==> src/rtl/kbd_pkg.sv <==
// Shared keyboard codes, echo operations and controller states for the line input path.
package kbd_pkg;

  localparam logic [7:0] KC_DELETE    = 8'd37;
  localparam logic [7:0] KC_ESC       = 8'd39;
  localparam logic [7:0] KC_ENTER     = 8'd98;
  localparam logic [7:0] KC_UP        = 8'd99;
  localparam logic [7:0] KC_DOWN      = 8'd100;
  localparam logic [7:0] KC_LEFT      = 8'd101;
  localparam logic [7:0] KC_RIGHT     = 8'd102;
  localparam logic [7:0] KC_UNKNOWN   = 8'd255;
  localparam logic [7:0] KC_PRINT_MAX = 8'd39;

  typedef enum logic [1:0] {
    ECHO_WRITE = 2'd0,
    ECHO_ERASE = 2'd1,
    ECHO_CLEAR = 2'd2
  } echo_op_e;

  typedef enum logic {
    ST_EDIT = 1'b0,
    ST_HOLD = 1'b1
  } state_e;

  // Printable codes are 0..39 minus delete (37) and esc (39).
  function automatic logic is_printable(input logic [7:0] kc);
    return (kc <= KC_PRINT_MAX) && (kc != KC_DELETE) && (kc != KC_ESC);
  endfunction

endpackage

==> src/rtl/line_input_controller_if.sv <==
// Keystroke, commit/ack, read-port and echo signals of the line input controller.
interface line_input_controller_if #(
  parameter int unsigned MAX_LEN = 32
);
  localparam int unsigned LEN_W  = $clog2(MAX_LEN) + 1;
  localparam int unsigned ADDR_W = $clog2(MAX_LEN);

  logic              key_pressed;
  logic [7:0]        keycode;
  logic              line_ready;
  logic [LEN_W-1:0]  line_len;
  logic              line_ack;
  logic [ADDR_W-1:0] rd_addr;
  logic [7:0]        rd_data;
  logic              overflow;
  logic              echo_valid;
  logic [1:0]        echo_op;
  logic [ADDR_W-1:0] echo_pos;
  logic [7:0]        echo_char;

  // Keyboard/processor/display side.
  modport master (
    output key_pressed, keycode, line_ack, rd_addr,
    input  line_ready, line_len, rd_data, overflow,
    input  echo_valid, echo_op, echo_pos, echo_char
  );

  // Controller side.
  modport slave (
    input  key_pressed, keycode, line_ack, rd_addr,
    output line_ready, line_len, rd_data, overflow,
    output echo_valid, echo_op, echo_pos, echo_char
  );
endinterface

==> src/rtl/line_buffer_ram.sv <==
// MAX_LEN x 8 line storage: one synchronous write port, one registered read port.
module line_buffer_ram #(
  parameter int unsigned MAX_LEN = 32
) (
  input  logic                       clk,
  input  logic                       rst,
  input  logic                       we,
  input  logic [$clog2(MAX_LEN)-1:0] waddr,
  input  logic [7:0]                 wdata,
  input  logic [$clog2(MAX_LEN)-1:0] raddr,
  output logic [7:0]                 rdata
);
  logic [7:0] mem [MAX_LEN];

  // Array write; contents intentionally survive reset.
  always_ff @(posedge clk) begin
    if (we) mem[waddr] <= wdata;
  end

  // Registered read; same-address write returns the old value.
  always_ff @(posedge clk or posedge rst) begin
    if (rst) rdata <= 8'd0;
    else     rdata <= mem[raddr];
  end
endmodule

==> src/rtl/line_input_controller.sv <==
// Edits keystrokes into a bounded line buffer, holds committed lines until ack, echoes changes.
module line_input_controller
  import kbd_pkg::*;
#(
  parameter int unsigned MAX_LEN = 32
) (
  input logic                    CLOCK_50,
  input logic                    reset,
  line_input_controller_if.slave bus
);
  localparam int unsigned LEN_W  = $clog2(MAX_LEN) + 1;
  localparam int unsigned ADDR_W = $clog2(MAX_LEN);

  state_e            state_q, state_d;
  logic [LEN_W-1:0]  len_q, len_d;
  logic              ready_q, ready_d;
  logic              ovf_q, ovf_d;
  logic              ev_q, ev_d;
  echo_op_e          op_q, op_d;
  logic [ADDR_W-1:0] pos_q, pos_d;
  logic [7:0]        ch_q, ch_d;
  logic              we;
  logic [ADDR_W-1:0] waddr;
  logic [7:0]        wdata;
  logic [7:0]        rd_data_w;

  // Next-state, buffer write and echo decode.
  always_comb begin
    state_d = state_q;
    len_d   = len_q;
    ready_d = ready_q;
    ovf_d   = ovf_q;
    ev_d    = 1'b0;
    op_d    = op_q;
    pos_d   = pos_q;
    ch_d    = ch_q;
    we      = 1'b0;
    waddr   = ADDR_W'(len_q);
    wdata   = bus.keycode;
    case (state_q)
      ST_EDIT: begin
        if (bus.key_pressed) begin
          if (is_printable(bus.keycode)) begin
            if (len_q < LEN_W'(MAX_LEN)) begin
              we    = 1'b1;
              len_d = len_q + LEN_W'(1);
              ev_d  = 1'b1;
              op_d  = ECHO_WRITE;
              pos_d = ADDR_W'(len_q);
              ch_d  = bus.keycode;
            end else begin
              ovf_d = 1'b1;
            end
          end else if (bus.keycode == KC_DELETE) begin
            if (len_q != '0) begin
              len_d = len_q - LEN_W'(1);
              ev_d  = 1'b1;
              op_d  = ECHO_ERASE;
              pos_d = ADDR_W'(len_q - LEN_W'(1));
              ch_d  = 8'd0;
            end
          end else if (bus.keycode == KC_ESC) begin
            len_d = '0;
            ovf_d = 1'b0;
            ev_d  = 1'b1;
            op_d  = ECHO_CLEAR;
            pos_d = '0;
            ch_d  = 8'd0;
          end else if (bus.keycode == KC_ENTER) begin
            state_d = ST_HOLD;
            ready_d = 1'b1;
          end
        end
      end
      ST_HOLD: begin
        // Keys are dropped while holding, including one coinciding with the ack.
        if (bus.line_ack) begin
          state_d = ST_EDIT;
          ready_d = 1'b0;
          len_d   = '0;
          ovf_d   = 1'b0;
          ev_d    = 1'b1;
          op_d    = ECHO_CLEAR;
          pos_d   = '0;
          ch_d    = 8'd0;
        end
      end
      default: state_d = ST_EDIT;
    endcase
  end

  // State and registered outputs.
  always_ff @(posedge CLOCK_50 or posedge reset) begin
    if (reset) begin
      state_q <= ST_EDIT;
      len_q   <= '0;
      ready_q <= 1'b0;
      ovf_q   <= 1'b0;
      ev_q    <= 1'b0;
      op_q    <= ECHO_WRITE;
      pos_q   <= '0;
      ch_q    <= 8'd0;
    end else begin
      state_q <= state_d;
      len_q   <= len_d;
      ready_q <= ready_d;
      ovf_q   <= ovf_d;
      ev_q    <= ev_d;
      op_q    <= op_d;
      pos_q   <= pos_d;
      ch_q    <= ch_d;
    end
  end

  line_buffer_ram #(
    .MAX_LEN(MAX_LEN)
  ) u_ram (
    .clk   (CLOCK_50),
    .rst   (reset),
    .we    (we),
    .waddr (waddr),
    .wdata (wdata),
    .raddr (bus.rd_addr),
    .rdata (rd_data_w)
  );

  assign bus.line_ready = ready_q;
  assign bus.line_len   = len_q;
  assign bus.overflow   = ovf_q;
  assign bus.echo_valid = ev_q;
  assign bus.echo_op    = op_q;
  assign bus.echo_pos   = pos_q;
  assign bus.echo_char  = ch_q;
  assign bus.rd_data    = rd_data_w;
endmodule

==> src/flat_wrapper.sv <==
// flat-port wrapper written by rule: the top's interface ports become plain ports
module line_input_controller_flat import kbd_pkg::*;
#(
  parameter int unsigned MAX_LEN = 32
)
  (CLOCK_50, reset, bus_key_pressed, bus_keycode, bus_line_ack, bus_rd_addr, bus_line_ready, bus_line_len, bus_rd_data, bus_overflow, bus_echo_valid, bus_echo_op, bus_echo_pos, bus_echo_char);
  line_input_controller_if #(.MAX_LEN(MAX_LEN)) bus_i ();
  input logic CLOCK_50;
  input logic reset;
  input wire logic [$bits(bus_i.key_pressed)-1:0] bus_key_pressed;
  input wire logic [$bits(bus_i.keycode)-1:0] bus_keycode;
  input wire logic [$bits(bus_i.line_ack)-1:0] bus_line_ack;
  input wire logic [$bits(bus_i.rd_addr)-1:0] bus_rd_addr;
  output wire logic [$bits(bus_i.line_ready)-1:0] bus_line_ready;
  output wire logic [$bits(bus_i.line_len)-1:0] bus_line_len;
  output wire logic [$bits(bus_i.rd_data)-1:0] bus_rd_data;
  output wire logic [$bits(bus_i.overflow)-1:0] bus_overflow;
  output wire logic [$bits(bus_i.echo_valid)-1:0] bus_echo_valid;
  output wire logic [$bits(bus_i.echo_op)-1:0] bus_echo_op;
  output wire logic [$bits(bus_i.echo_pos)-1:0] bus_echo_pos;
  output wire logic [$bits(bus_i.echo_char)-1:0] bus_echo_char;
  assign bus_i.key_pressed = bus_key_pressed;
  assign bus_i.keycode = bus_keycode;
  assign bus_i.line_ack = bus_line_ack;
  assign bus_i.rd_addr = bus_rd_addr;
  assign bus_line_ready = bus_i.line_ready;
  assign bus_line_len = bus_i.line_len;
  assign bus_rd_data = bus_i.rd_data;
  assign bus_overflow = bus_i.overflow;
  assign bus_echo_valid = bus_i.echo_valid;
  assign bus_echo_op = bus_i.echo_op;
  assign bus_echo_pos = bus_i.echo_pos;
  assign bus_echo_char = bus_i.echo_char;
  line_input_controller #(.MAX_LEN(MAX_LEN)) u_core (.CLOCK_50(CLOCK_50), .reset(reset), .bus(bus_i));
endmodule
==> config.mk <==
export PLATFORM = ihp-sg13g2
export DESIGN_NAME = line_input_controller_flat
export DESIGN_NICKNAME = d
export VERILOG_FILES = /design/src/rtl/kbd_pkg.sv /design/src/rtl/line_input_controller_if.sv /design/src/rtl/line_buffer_ram.sv /design/src/rtl/line_input_controller.sv /design/src/flat_wrapper.sv
export SDC_FILE = /design/constraint.sdc
export NUM_CORES = 1
export LEC_CHECK = 0
export BUFFER_PORTS_ARGS = -buffer_cell sg13g2_buf_2
export CAP_MARGIN = 40
export CORE_UTILIZATION = 50
export DETAILED_ROUTE_END_ITERATION = 16
export GPL_TIMING_DRIVEN = 0
export PLACE_DENSITY = 0.79
export SLEW_MARGIN = 20
export SYNTH_ARGS = -nofsm -noshare
export SYNTH_HDL_FRONTEND = slang
export SYNTH_HIERARCHICAL = 1
export SYNTH_SLANG_ARGS = --single-unit
export TNS_END_PERCENT = 10
==> constraint.sdc <==
create_clock -name CLOCK_50 -period 1.6 [get_ports CLOCK_50]
set_input_delay 0.16 -clock CLOCK_50 [delete_from_list [all_inputs] [get_ports CLOCK_50]]
set_output_delay 0.16 -clock CLOCK_50 [all_outputs]
set_load 0.02 [all_outputs]
### Word level (Yosys, flattened, before mapping)

Memory sizes are Yosys's and may differ from the RTL's. A register that Yosys moved wholly into a read port is not among the register bits.
Cells that the tools add are included.

* shifts and indexed selects: 0
* order comparisons: 2
* muxes and demuxes: 65
* equal/unequal tests: 17
* add/subtract/negate cells: 2
* bitwise gates (word level): 1
* divide/modulo/power cells: 0
* multipliers: 0
* reductions and logical operators: 6

Operator list (number)
* two-way mux 8 bit: 7
* two-way mux 6 bit: 7
* two-way mux 5 bit: 7
* two-way mux 1 bit: 29
* == test 8 x 6 -> 1 bit (second input constant): 2
* != test 8 x 6 -> 1 bit (second input constant): 2
* case mux 8 bit (2 select lines): 1
* two-way mux 2 bit: 7
* case mux 6 bit (2 select lines): 1
* != test 2 bit (second input constant): 5
* case mux 5 bit (2 select lines): 1
* AND reduction 5 bit: 2
* == test 8 x 7 -> 1 bit (second input constant): 1
* less-or-equal comparator 8 x 6 -> 1 bit (second input constant): 1
* case mux 1 bit (2 select lines): 4
* adder 6 x 1 -> 6 bit (second input constant): 1
* less-than comparator 6 bit (second input constant): 1
* != test 3 bit (second input constant): 2
* AND reduction 6 bit: 1
* nonzero test 6 bit: 1
* subtractor 6 x 1 -> 6 bit (second input constant): 1
* != test 4 x 1 -> 1 bit (second input constant): 1
* != test 4 x 3 -> 1 bit (second input constant): 1
* case mux 2 bit (2 select lines): 1
* other kinds (5): 6

* memory bits (read-only): 0
* output and inout port bits: 32
* flip-flop bits (word level): 25
* input bits: 17
* bits in writable memories: 256
* memories kept: 1
* logic and storage cells: 102
* latch bits: 0

Memories
* u_core.u_ram.mem: depth 32, width 8, rd ports 1, clocked after memory_dff 1, wr ports 1, RTL line line_buffer_ram.sv:13 `logic [7:0] mem [MAX_LEN];`

### Longest topological paths before layout

Gate-level depths: netlist of the first run.

* word-level depth: 8
* depth in mapped cells: 10
* gate-level depth less buffers: 7

### Modules after synthesis

Netlist of the first run, hierarchy kept.

By module, submodules not included
* line_buffer_ram: seq. area each 12933.0 um^2, area an instance 22874.1 um^2, instances 1, cells an instance 817
* line_input_controller: seq. area each 1126.7 um^2, area an instance 2563.6 um^2, instances 1, cells an instance 171

### Least setup slack after synthesis of the first run

No wires, ideal clock.

* kind: input to register
* start: input bus_keycode[3]
* end: memory u_core.u_ram.mem[28][0]
* library setup time: 0.122 ns
* arrival time: 1.297 ns
* data required time: 1.478 ns
* buffers on the path: 3
* stages on the path: 10
* slack: 0.180 ns
* cell sequence: or2_1 > buf_4 > o21ai_1 > and2_1 > nor2b_2 > nand2b_2 > buf_4 > nor2_1 > buf_4 > mux2_1

* longest elaborated chain between the ends: 8
* elaborated cells between the ends (all ways): 10
* classes of those cells: 1 x order compare; 2 x eq/ne; 5 x mux; 2 x reduce/logical

Ends and longest elaborated chain
* start, declared: RTL line flat_wrapper.sv:11 `input wire logic [$bits(bus_i.keycode)-1:0] bus_keycode;`
* less-or-equal comparator 8 x 6 -> 1 bit or != test 8 x 6 -> 1 bit (tied branches): RTL line kbd_pkg.sv:27 `return (kc <= KC_PRINT_MAX) && (kc != KC_DELETE) && (kc != KC_ESC);`
* logical AND 1 bit: RTL line kbd_pkg.sv:27
* logical AND 1 bit (*): RTL line kbd_pkg.sv:27
* two-way mux 1 bit (*): RTL line line_input_controller.sv:43 `if (is_printable(bus.keycode)) begin`
* two-way mux 1 bit (*): RTL line line_input_controller.sv:42 `if (bus.key_pressed) begin`
* two-way mux 1 bit (*): RTL line line_input_controller.sv:40 `case (state_q)`
* via u_core.we: RTL line line_input_controller.sv:22 `logic we;`
* two-way mux 1 bit (*): RTL line line_buffer_ram.sv:17 `if (we) mem[waddr] <= wdata;`
* two-way mux 1 bit (implied by the code) (*): RTL line line_buffer_ram.sv:17
* end, declared: RTL line line_buffer_ram.sv:13

Mark *: on every way through the listed nets, which the timed path passes. The rest lies on a longest branch.

### Worst setup path after layout of the first run

* start: register u_core.len_q[0] (netlist: u_core/bus.line_len[0])
* end: register u_core.ch_q[5] (netlist: u_core/bus.echo_char[5])

* longest elaborated chain between the ends: 3
* elaborated cells between the ends (all ways): 5
* classes of those cells: 1 x order compare; 2 x eq/ne; 2 x reduce/logical

Ends and longest elaborated chain
* start, declared: RTL line line_input_controller.sv:15 `logic [LEN_W-1:0] len_q, len_d;`
* start signal, assigned: RTL line line_input_controller.sv:105 `len_q <= len_d;`
* less-than comparator 6 bit or nonzero test 6 bit (tied branches): RTL line line_input_controller.sv:44, line_input_controller.sv:55
* != test 3 bit (no source line) or != test 4 x 3 -> 1 bit (tied branches)
* AND reduction 5 bit (no source line) (*)
* end signal, assigned: RTL line line_input_controller.sv:111 `ch_q <= ch_d;`
* end, declared: RTL line line_input_controller.sv:21 `logic [7:0] ch_q, ch_d;`

Mark *: on every way between the ends. The rest lies on a longest branch, timed or not.
A chain may end at the register's enable or synchronous reset.

==> results of run 1 <==
==> path summary, 6_finish.rpt <==
check / slack (ps) / startpoint / cells after the start / endpoint
hold / removal: 40 / bus_keycode[3] / 3 / u_core/bus.echo_char[3]$_DFFE_PP0P_
max in group asynchronous: 1070 / reset / 4 / u_core/bus.echo_char[5]$_DFFE_PP0P_
min in group asynchronous: 240 / reset / 3 / u_core/bus.echo_valid$_DFF_PP0_
setup reg to reg: 20 / u_core/bus.line_len[0]$_DFFE_PP0P_ / 13 / u_core/bus.echo_char[5]$_DFFE_PP0P_
setup / recovery: 20 / u_core/bus.line_len[0]$_DFFE_PP0P_ / 13 / u_core/bus.echo_char[5]$_DFFE_PP0P_
hold reg to reg: 280 / u_core/bus.echo_op[1]$_DFFE_PP0P_ / 2 / u_core/bus.echo_op[1]$_DFFE_PP0P_
==> synthesized netlist by cell type (2+ instances only) <==
library cell  count
nand4_1           2
a21oi_1           8
buf_4            24
nand2b_2          4
and2_1            9
buf_2             5
o21ai_1          61
a22oi_1           5
a221oi_1          2
nor3_1           11
nor4_2            5
nand2_2           5
nor2b_1           6
buf_1            38
and3_1            2
mux2_1          258
dfrbpq_1        287
nand3_1          17
nand2_1          16
nand3b_1         11
buf_16            6
nor2_1           40
inv_1            14
nand2b_1         14
mux4_1           65
a21o_1            2
or4_2             2
or2_1            26
buf_8            29
nor4_1            6
or3_1             2
==> cells in the final DEF (no fill, tap or decap), drive strengths merged <==
cell,count
a21o,2
a21oi,8
a221oi,2
a22oi,5
and2,9
and3,2
and4,1
buf,258
dfrbpq,287
dlygate4sd3,1
inv,16
mux2,258
mux4,65
nand2,21
nand2b,18
nand3,17
nand3b,11
nand4,2
nor2,40
nor2b,7
nor3,12
nor4,11
o21ai,61
or2,26
or3,2
or4,2
tiehi,256
tielo,2
==> state kept, by name, summed over array words and instances, names as in the netlist <==
name / count
u_core/state_q: 1
u_core/bus.echo_op: 2
u_core/bus.line_len: 6
u_core/bus.echo_valid: 1
u_core/bus.overflow: 1
u_core/u_ram/rdata: 8
u_core/bus.echo_char: 6
u_core/u_ram/mem: 256
u_core/bus.line_ready: 1
u_core/bus.echo_pos: 5
==> power groups by stage <==
stage / Clock (mW) / Combinational [mW] / Sequential [mW]
after floorplan: 0 / 1.14 / 11.0
after global placement: 0 / 1.52 / 11.1
after detailed placement: 0 / 1.65 / 11.1
after CTS: 6.17 / 1.68 / 11.0
after global routing: 6.43 / 1.85 / 11.0
final: 6.15 / 1.72 / 11.0
==> area by class of cell <==
type | count | area, um^2 | area share
tie | 258 | 1870 | 0.0616
clock buffer | 49 | 2030 | 0.0667
timing repair buffer | 108 | 976 | 0.0321
sequential | 287 | 14100 | 0.462
buffer | 102 | 1680 | 0.0551
clock inverter | 1 | 5.44 | 0.000179
multi-input combinational | 582 | 9680 | 0.318
inverter | 15 | 111 | 0.00364
==> critical path: stages, from the launching register on <==
cell and delay [ps]:
dfrbpq_2 210, buf_8 90, buf_8 80, or3_1 140, nand2b_1 100, a22oi_1 140, and2_1 140, buf_8 90
buf_16 80, inv_16 30, buf_8 80, buf_16 70, buf_4 90, o21ai_1 100
==> through the flow <==
step	std cells	power (mW)
after floorplan	1244	12.2
after global placement	1286	12.6
after detailed placement	1345	12.7
after CTS	1398	18.8
after global routing	1402	19.3
final	1402	18.9
==> layer usage <==
metal,global-route usage,up-vias,wire length (um)
Metal5,0,-,1
Metal4,0.00223,2,1820
Metal3,0.164,257,23500
Metal2,0.238,4140,26100
Metal1,-,4430,-
==> timing repair <==
item | in CTS | in global routing
resized for setup | 14 | 20
setup buffers | 2 | 4
endpoints found under the hold margin | 1 | 0
pin swaps | 5 | 2
endpoints found under the setup margin | 48 | 266
hold buffers | 1 | 0
==> kinds of logic after synthesis <==
kind of cell / after synthesis
compound gates: 78
buf+inv: 117
flops: 287
mux: 323
other cells: 2
simple gates: 181
==> summary.md, run 1 <==
| Metric | Value |
|---|---|
| WL/cell | `36.7 um` |
| Count of state elements after synthesis | `287` |
| DP HPWL | `38.7 mm` |
| Max-cap violations | `0` |
| Worst Path Arrival | `1750 ps` |
| Static leakage power | `1480 nW` |
| Post-Synthesis Cell Area | `0.0254 mm^2` |
| Top_reg_cell synth | `dfrbpq_1` |
| Avg Cell Area, Syn | `25.7 um^2` |
| Worst-Skew Late Latency | `310 ps` |
| Clock buffer depth | `3` |
| Top-Level Pins | `49` |
| Antenna Violating Nets Remaining | `0` |
| First-pass GRT wire length | `75.8 mm` |
| Largest family of logic cells by synthesized area | `multiplexers` |
| Filler instances | `2298` |
| Sequential-to-total area share from yosys stat | `0.553` |
| Gr ovfl total | `0` |
| Fin crit period | `1580 ps` |
| Synth area leader | `dfrbpq_1` |
| # DRC | `0` |
| Endpoints failing setup | `0` |
| Core area | `0.0502 mm^2` |
| Drt first pass iters | `4` |
| Drt total wl | `51.4 mm` |
| VDD IR-drop max | `6.48 mV` |
| Critical path data required time | `1770 ps` |
| Synth cell types | `37` |
| Initial Utilization | `0.507` |
| Simple-Gate Fraction of Synth Area | `0.0682` |
| Fin crit share | `0.986` |
| Synth top area share | `0.553` |
| Initial DRC count | `651` |
| Psw | `3.19 mW` |
| PwrDens | `621 mW/mm^2` |
| Yosys warnings | `5` |
| Hold Path Class | `input pin to register` |
| Final GP Congestion | `0.536` |
| Fin Setup TNS | `0 ps` |
| Crit Path Category | `register to register` |
| Worst Slack Setup Final | `22.9 ps` |
| CTS buffer count | `45` |
| Die Span Y | `261 um` |
| Port buffer count | `42` |
| Final core utilization | `0.606` |
| Die ar. | `0.0679 mm^2` |
| XOR/XNOR Fraction of Synth Area | `0` |
| Post-synthesis mux area share | `0.281` |
| Nets | `1416` |
| Final antenna diode count | `0` |
| Setup Skew | `10.0 ps` |
| Pin count of the biggest net entering global routing | `9` |
| Max-slew violations | `0` |
| Startpoint types | `register` |
| Clk network pwr share | `0.326` |
| Finished layout cell area | `0.0304 mm^2` |
| # Taps | `0` |
| Highest clock rate | `634 MHz` |
| Sw Share | `0.169` |
| Post-synthesis compound-gate area fraction | `0.0289` |
| Status | `finished clean` |
| Clock root cell | `buf_8` |
| Seq pwr share | `0.583` |
| Hold_ws | `41.9 ps` |
| Synth area leaders | `dfrbpq_1 (55%), mux2_1 (18%), mux4_1 (9.7%)` |
| Die width | `261 um` |
| Row Count | `59` |
| H-Tree Depth | `3` |
| RSZ-0062 raised after global routing | `true` |
| Slew margin rel. | `0.757` |
| Initial antenna violation count | `0` |
| Type of destination of the critical path | `register` |
| P_int | `15.7 mW` |
| Gr usage total | `0.0993` |
| Area Overhead vs Synth | `19.5%` |
| Clk slew on worst S/H paths | `30 ps` |
| Dpl ws | `-682 ps` |
| Combinational power share | `0.091` |
| CTS tree | `done` |
| Number of global-route vias before repair | `9530` |
| Syn Inst Count | `988` |
| Critical path peak fanout | `8` |
| Max-fanout violation count | `0` |
| Vias/cell | `6.30` |
| Fin. Hold Viols | `0` |
| Tightest Pin Transition | `608 ps` |
| Placed cell area | `0.0281 mm^2` |
| Vias post-DR | `8829` |
| Clock Sinks | `287` |
| Share of cells above drive strength 1 | `0.140` |
(Power assumes the default switching activity.)
==> run 2: changes to the inputs <==
--- a/config.mk
+++ b/config.mk
@@ -10,6 +10,7 @@
 export CORE_UTILIZATION = 50
 export DETAILED_ROUTE_END_ITERATION = 16
 export GPL_TIMING_DRIVEN = 0
+export MAX_ROUTING_LAYER = Metal4
 export PLACE_DENSITY = 0.79
 export SLEW_MARGIN = 20
 export SYNTH_ARGS = -nofsm -noshare
==> summary.md, run 2 (same netlist as run 1, synthesis figures left out) <==
| Metric | Value |
|---|---|
| Status | `finished clean` |
| Fin crit period | `1560 ps` |
| DP HPWL | `38.7 mm` |
| Pin count of the biggest net entering global routing | `9` |
| Fin. Hold Viols | `0` |
| # Taps | `0` |
| Most common cell after layout, fill and taps aside | `dfrbpq_1` |
| Largest regs | `u_core/u_ram/mem (256), u_core/u_ram/rdata (8)` |
| VDD IR-drop max | `6.48 mV` |
| Clock buffer depth | `3` |
| Routed wl Metal3 | `23.5 mm` |
| Initial antenna violation count | `0` |
| Fin crit share | `0.976` |
| Placed cell area | `0.0281 mm^2` |
| Drt total wl | `51.3 mm` |
| RSZ-0062 raised after global routing | `true` |
| Seq. cell area | `0.0141 mm^2` |
| CTS tree | `done` |
| CP dominant cell by count | `buf_8` |
| Number of global-route vias before repair | `9589` |
| PwrDens | `621 mW/mm^2` |
| First-pass GRT wire length | `76.0 mm` |
| Leading cell types in the layout, fill and taps excluded | `dfrbpq_1 (286), mux2_1 (258), tiehi (256)` |
| Area Overhead vs Synth | `19.3%` |
| Nets | `1413` |
| Critical path's slowest cell | `dfrbpq_2` |
| WL Metal4 | `2.10 mm` |
| Final antenna diode count | `0` |
| Gr usage total | `0.137` |
| Fin Setup TNS | `0 ps` |
| Top-Level Pins | `49` |
| H-Tree Depth | `3` |
| Die ar. | `0.0679 mm^2` |
| Finished layout cell area | `0.0304 mm^2` |
| Metal2 Routed Length | `25.7 mm` |
| Hold Path Class | `input pin to register` |
| Vias post-DR | `8788` |
| Drt first pass iters | `5` |
| Endpoints failing setup | `0` |
| Pwr Total | `18.9 mW` |
| Filler instances | `2303` |
| Max-cap violations | `0` |
| WL/cell | `36.7 um` |
| Type of destination of the critical path | `register` |
| Area taken by multi-input logic gates | `0.00967 mm^2` |
| Share of cells above drive strength 1 | `0.138` |
| Clock root cell | `buf_8` |
| Static leakage power | `1480 nW` |
| Vias/cell | `6.28` |
| Clock Sinks | `287` |
| CP max stage delay | `210 ps` |
| CP bufs+invs | `8` |
| Highest clock rate | `641 MHz` |
| Core area | `0.0502 mm^2` |
| Worst-Skew Late Latency | `310 ps` |
| Initial DRC count | `600` |
| Top reg by flops | `u_core/u_ram/mem` |
| Tightest Pin Transition | `574 ps` |
| Top sig layer | `Metal4` |
| Initial Utilization | `0.507` |
| CTS buffer count | `45` |
| Crit Path Category | `register to register` |
| Slew margin rel. | `0.771` |
| Worst Path Arrival | `1740 ps` |
| Critical-path cell list | `buf_8 > buf_8 > or3_1 > nand2b_1 > a22oi_1 > and2_1 > buf_8 > buf_16 > inv_16 > buf_8 > buf_16 > buf_4 > o21ai_1` |
| Critical path peak fanout | `8` |
| Final GP Congestion | `0.667` |
| Die width | `261 um` |
| Die Span Y | `261 um` |
| Startpoint types | `register` |
| Max-fanout violation count | `0` |
| Port buffer count | `42` |
| Critical path data required time | `1780 ps` |
| Row Count | `59` |
| # DRC | `0` |
| Clk slew on worst S/H paths | `30 ps` |
| Number of flip-flops in the largest register | `256` |
| Critical path's top delay family | `buffers and inverters` |
| Setup Skew | `8.60 ps` |
| Max-slew violations | `0` |
| Gr ovfl total | `0` |
| Antenna Violating Nets Remaining | `0` |
[run 2: changes by cell type in the layout (fill, tap and decap cells not counted)]
| cell | previous run | this run |
|---|---|---|
| buf_4 | 21 | 23 |
| nor2_2 | 4 | 1 |
| nor2_1 | 36 | 39 |
| buf_1 | 91 | 88 |
| buf_8 | 46 | 44 |
[run 2: path summary, 6_finish.rpt]
kind / end / cells after the start / start / slack, ps
worst max register to register: u_core/bus.echo_char[4]$_DFFE_PP0P_ / 13 / u_core/bus.line_len[0]$_DFFE_PP0P_ / 40
worst min register to register: u_core/bus.echo_op[1]$_DFFE_PP0P_ / 2 / u_core/bus.echo_op[1]$_DFFE_PP0P_ / 280
worst max-delay path: u_core/bus.echo_char[4]$_DFFE_PP0P_ / 13 / u_core/bus.line_len[0]$_DFFE_PP0P_ / 40
worst min-delay path: u_core/bus.echo_char[3]$_DFFE_PP0P_ / 3 / bus_keycode[3] / 40
min in group asynchronous: u_core/bus.echo_valid$_DFF_PP0_ / 3 / reset / 250
max in group asynchronous: u_core/bus.echo_char[5]$_DFFE_PP0P_ / 4 / reset / 1060
[run 2: power by group]
| part | internal [mW] | switching [mW] |
|---|---|---|
| logic | 0.912 | 0.802 |
| clock network | 4.03 | 2.12 |
| registers | 10.7 | 0.268 |
[run 2: per-stage QoR]
stage               setup WS, ps  hold slack (ps)  utilization  cells
floorplan                    180              234            -   1244
CTS                        -9.29             19.2        0.602   1398
finish                      38.9             43.7        0.605   1399
global placement            -107              276        0.551   1286
global route               -39.9             20.4        0.605   1399
detailed placement          -682              278        0.560   1345
[run 2: worst reg2reg max path: stages (launching register included)]
cell and delay [ps]:
dfrbpq_2 210, buf_8 90, buf_8 80, or3_1 140, nand2b_1 100, a22oi_1 130
and2_1 140, buf_8 80, buf_16 80, inv_16 30, buf_8 80, buf_16 80
buf_4 90, o21ai_1 100
[run 2: final cells by class]
| type | instances | share of cell area |
|---|---|---|
| Multi-Input combinational cell | 582 | 0.318 |
| Clock inverter | 1 | 0.000179 |
| Tie cell | 258 | 0.0617 |
| Inverter | 15 | 0.00365 |
| Sequential cell | 287 | 0.463 |
| Buffer | 102 | 0.0546 |
| Timing Repair Buffer | 105 | 0.0314 |
| Clock buffer | 49 | 0.0668 |
[run 2: per-layer routing]
metal | GRT usage | vias to the layer above
Metal5 | - | -
Metal4 | 0.00451 | 0
Metal3 | 0.164 | 262
Metal2 | 0.236 | 4109
Metal1 | - | 4417
[run 2: what timing repair did]
item                                    CTS  global route
gates resized for setup                  14            15
endpoints found under the hold margin     1             0
endpoints found under the setup margin   48           267
setup buffers                             2             1
hold buffers                              1             0
pin swaps                                 5             2
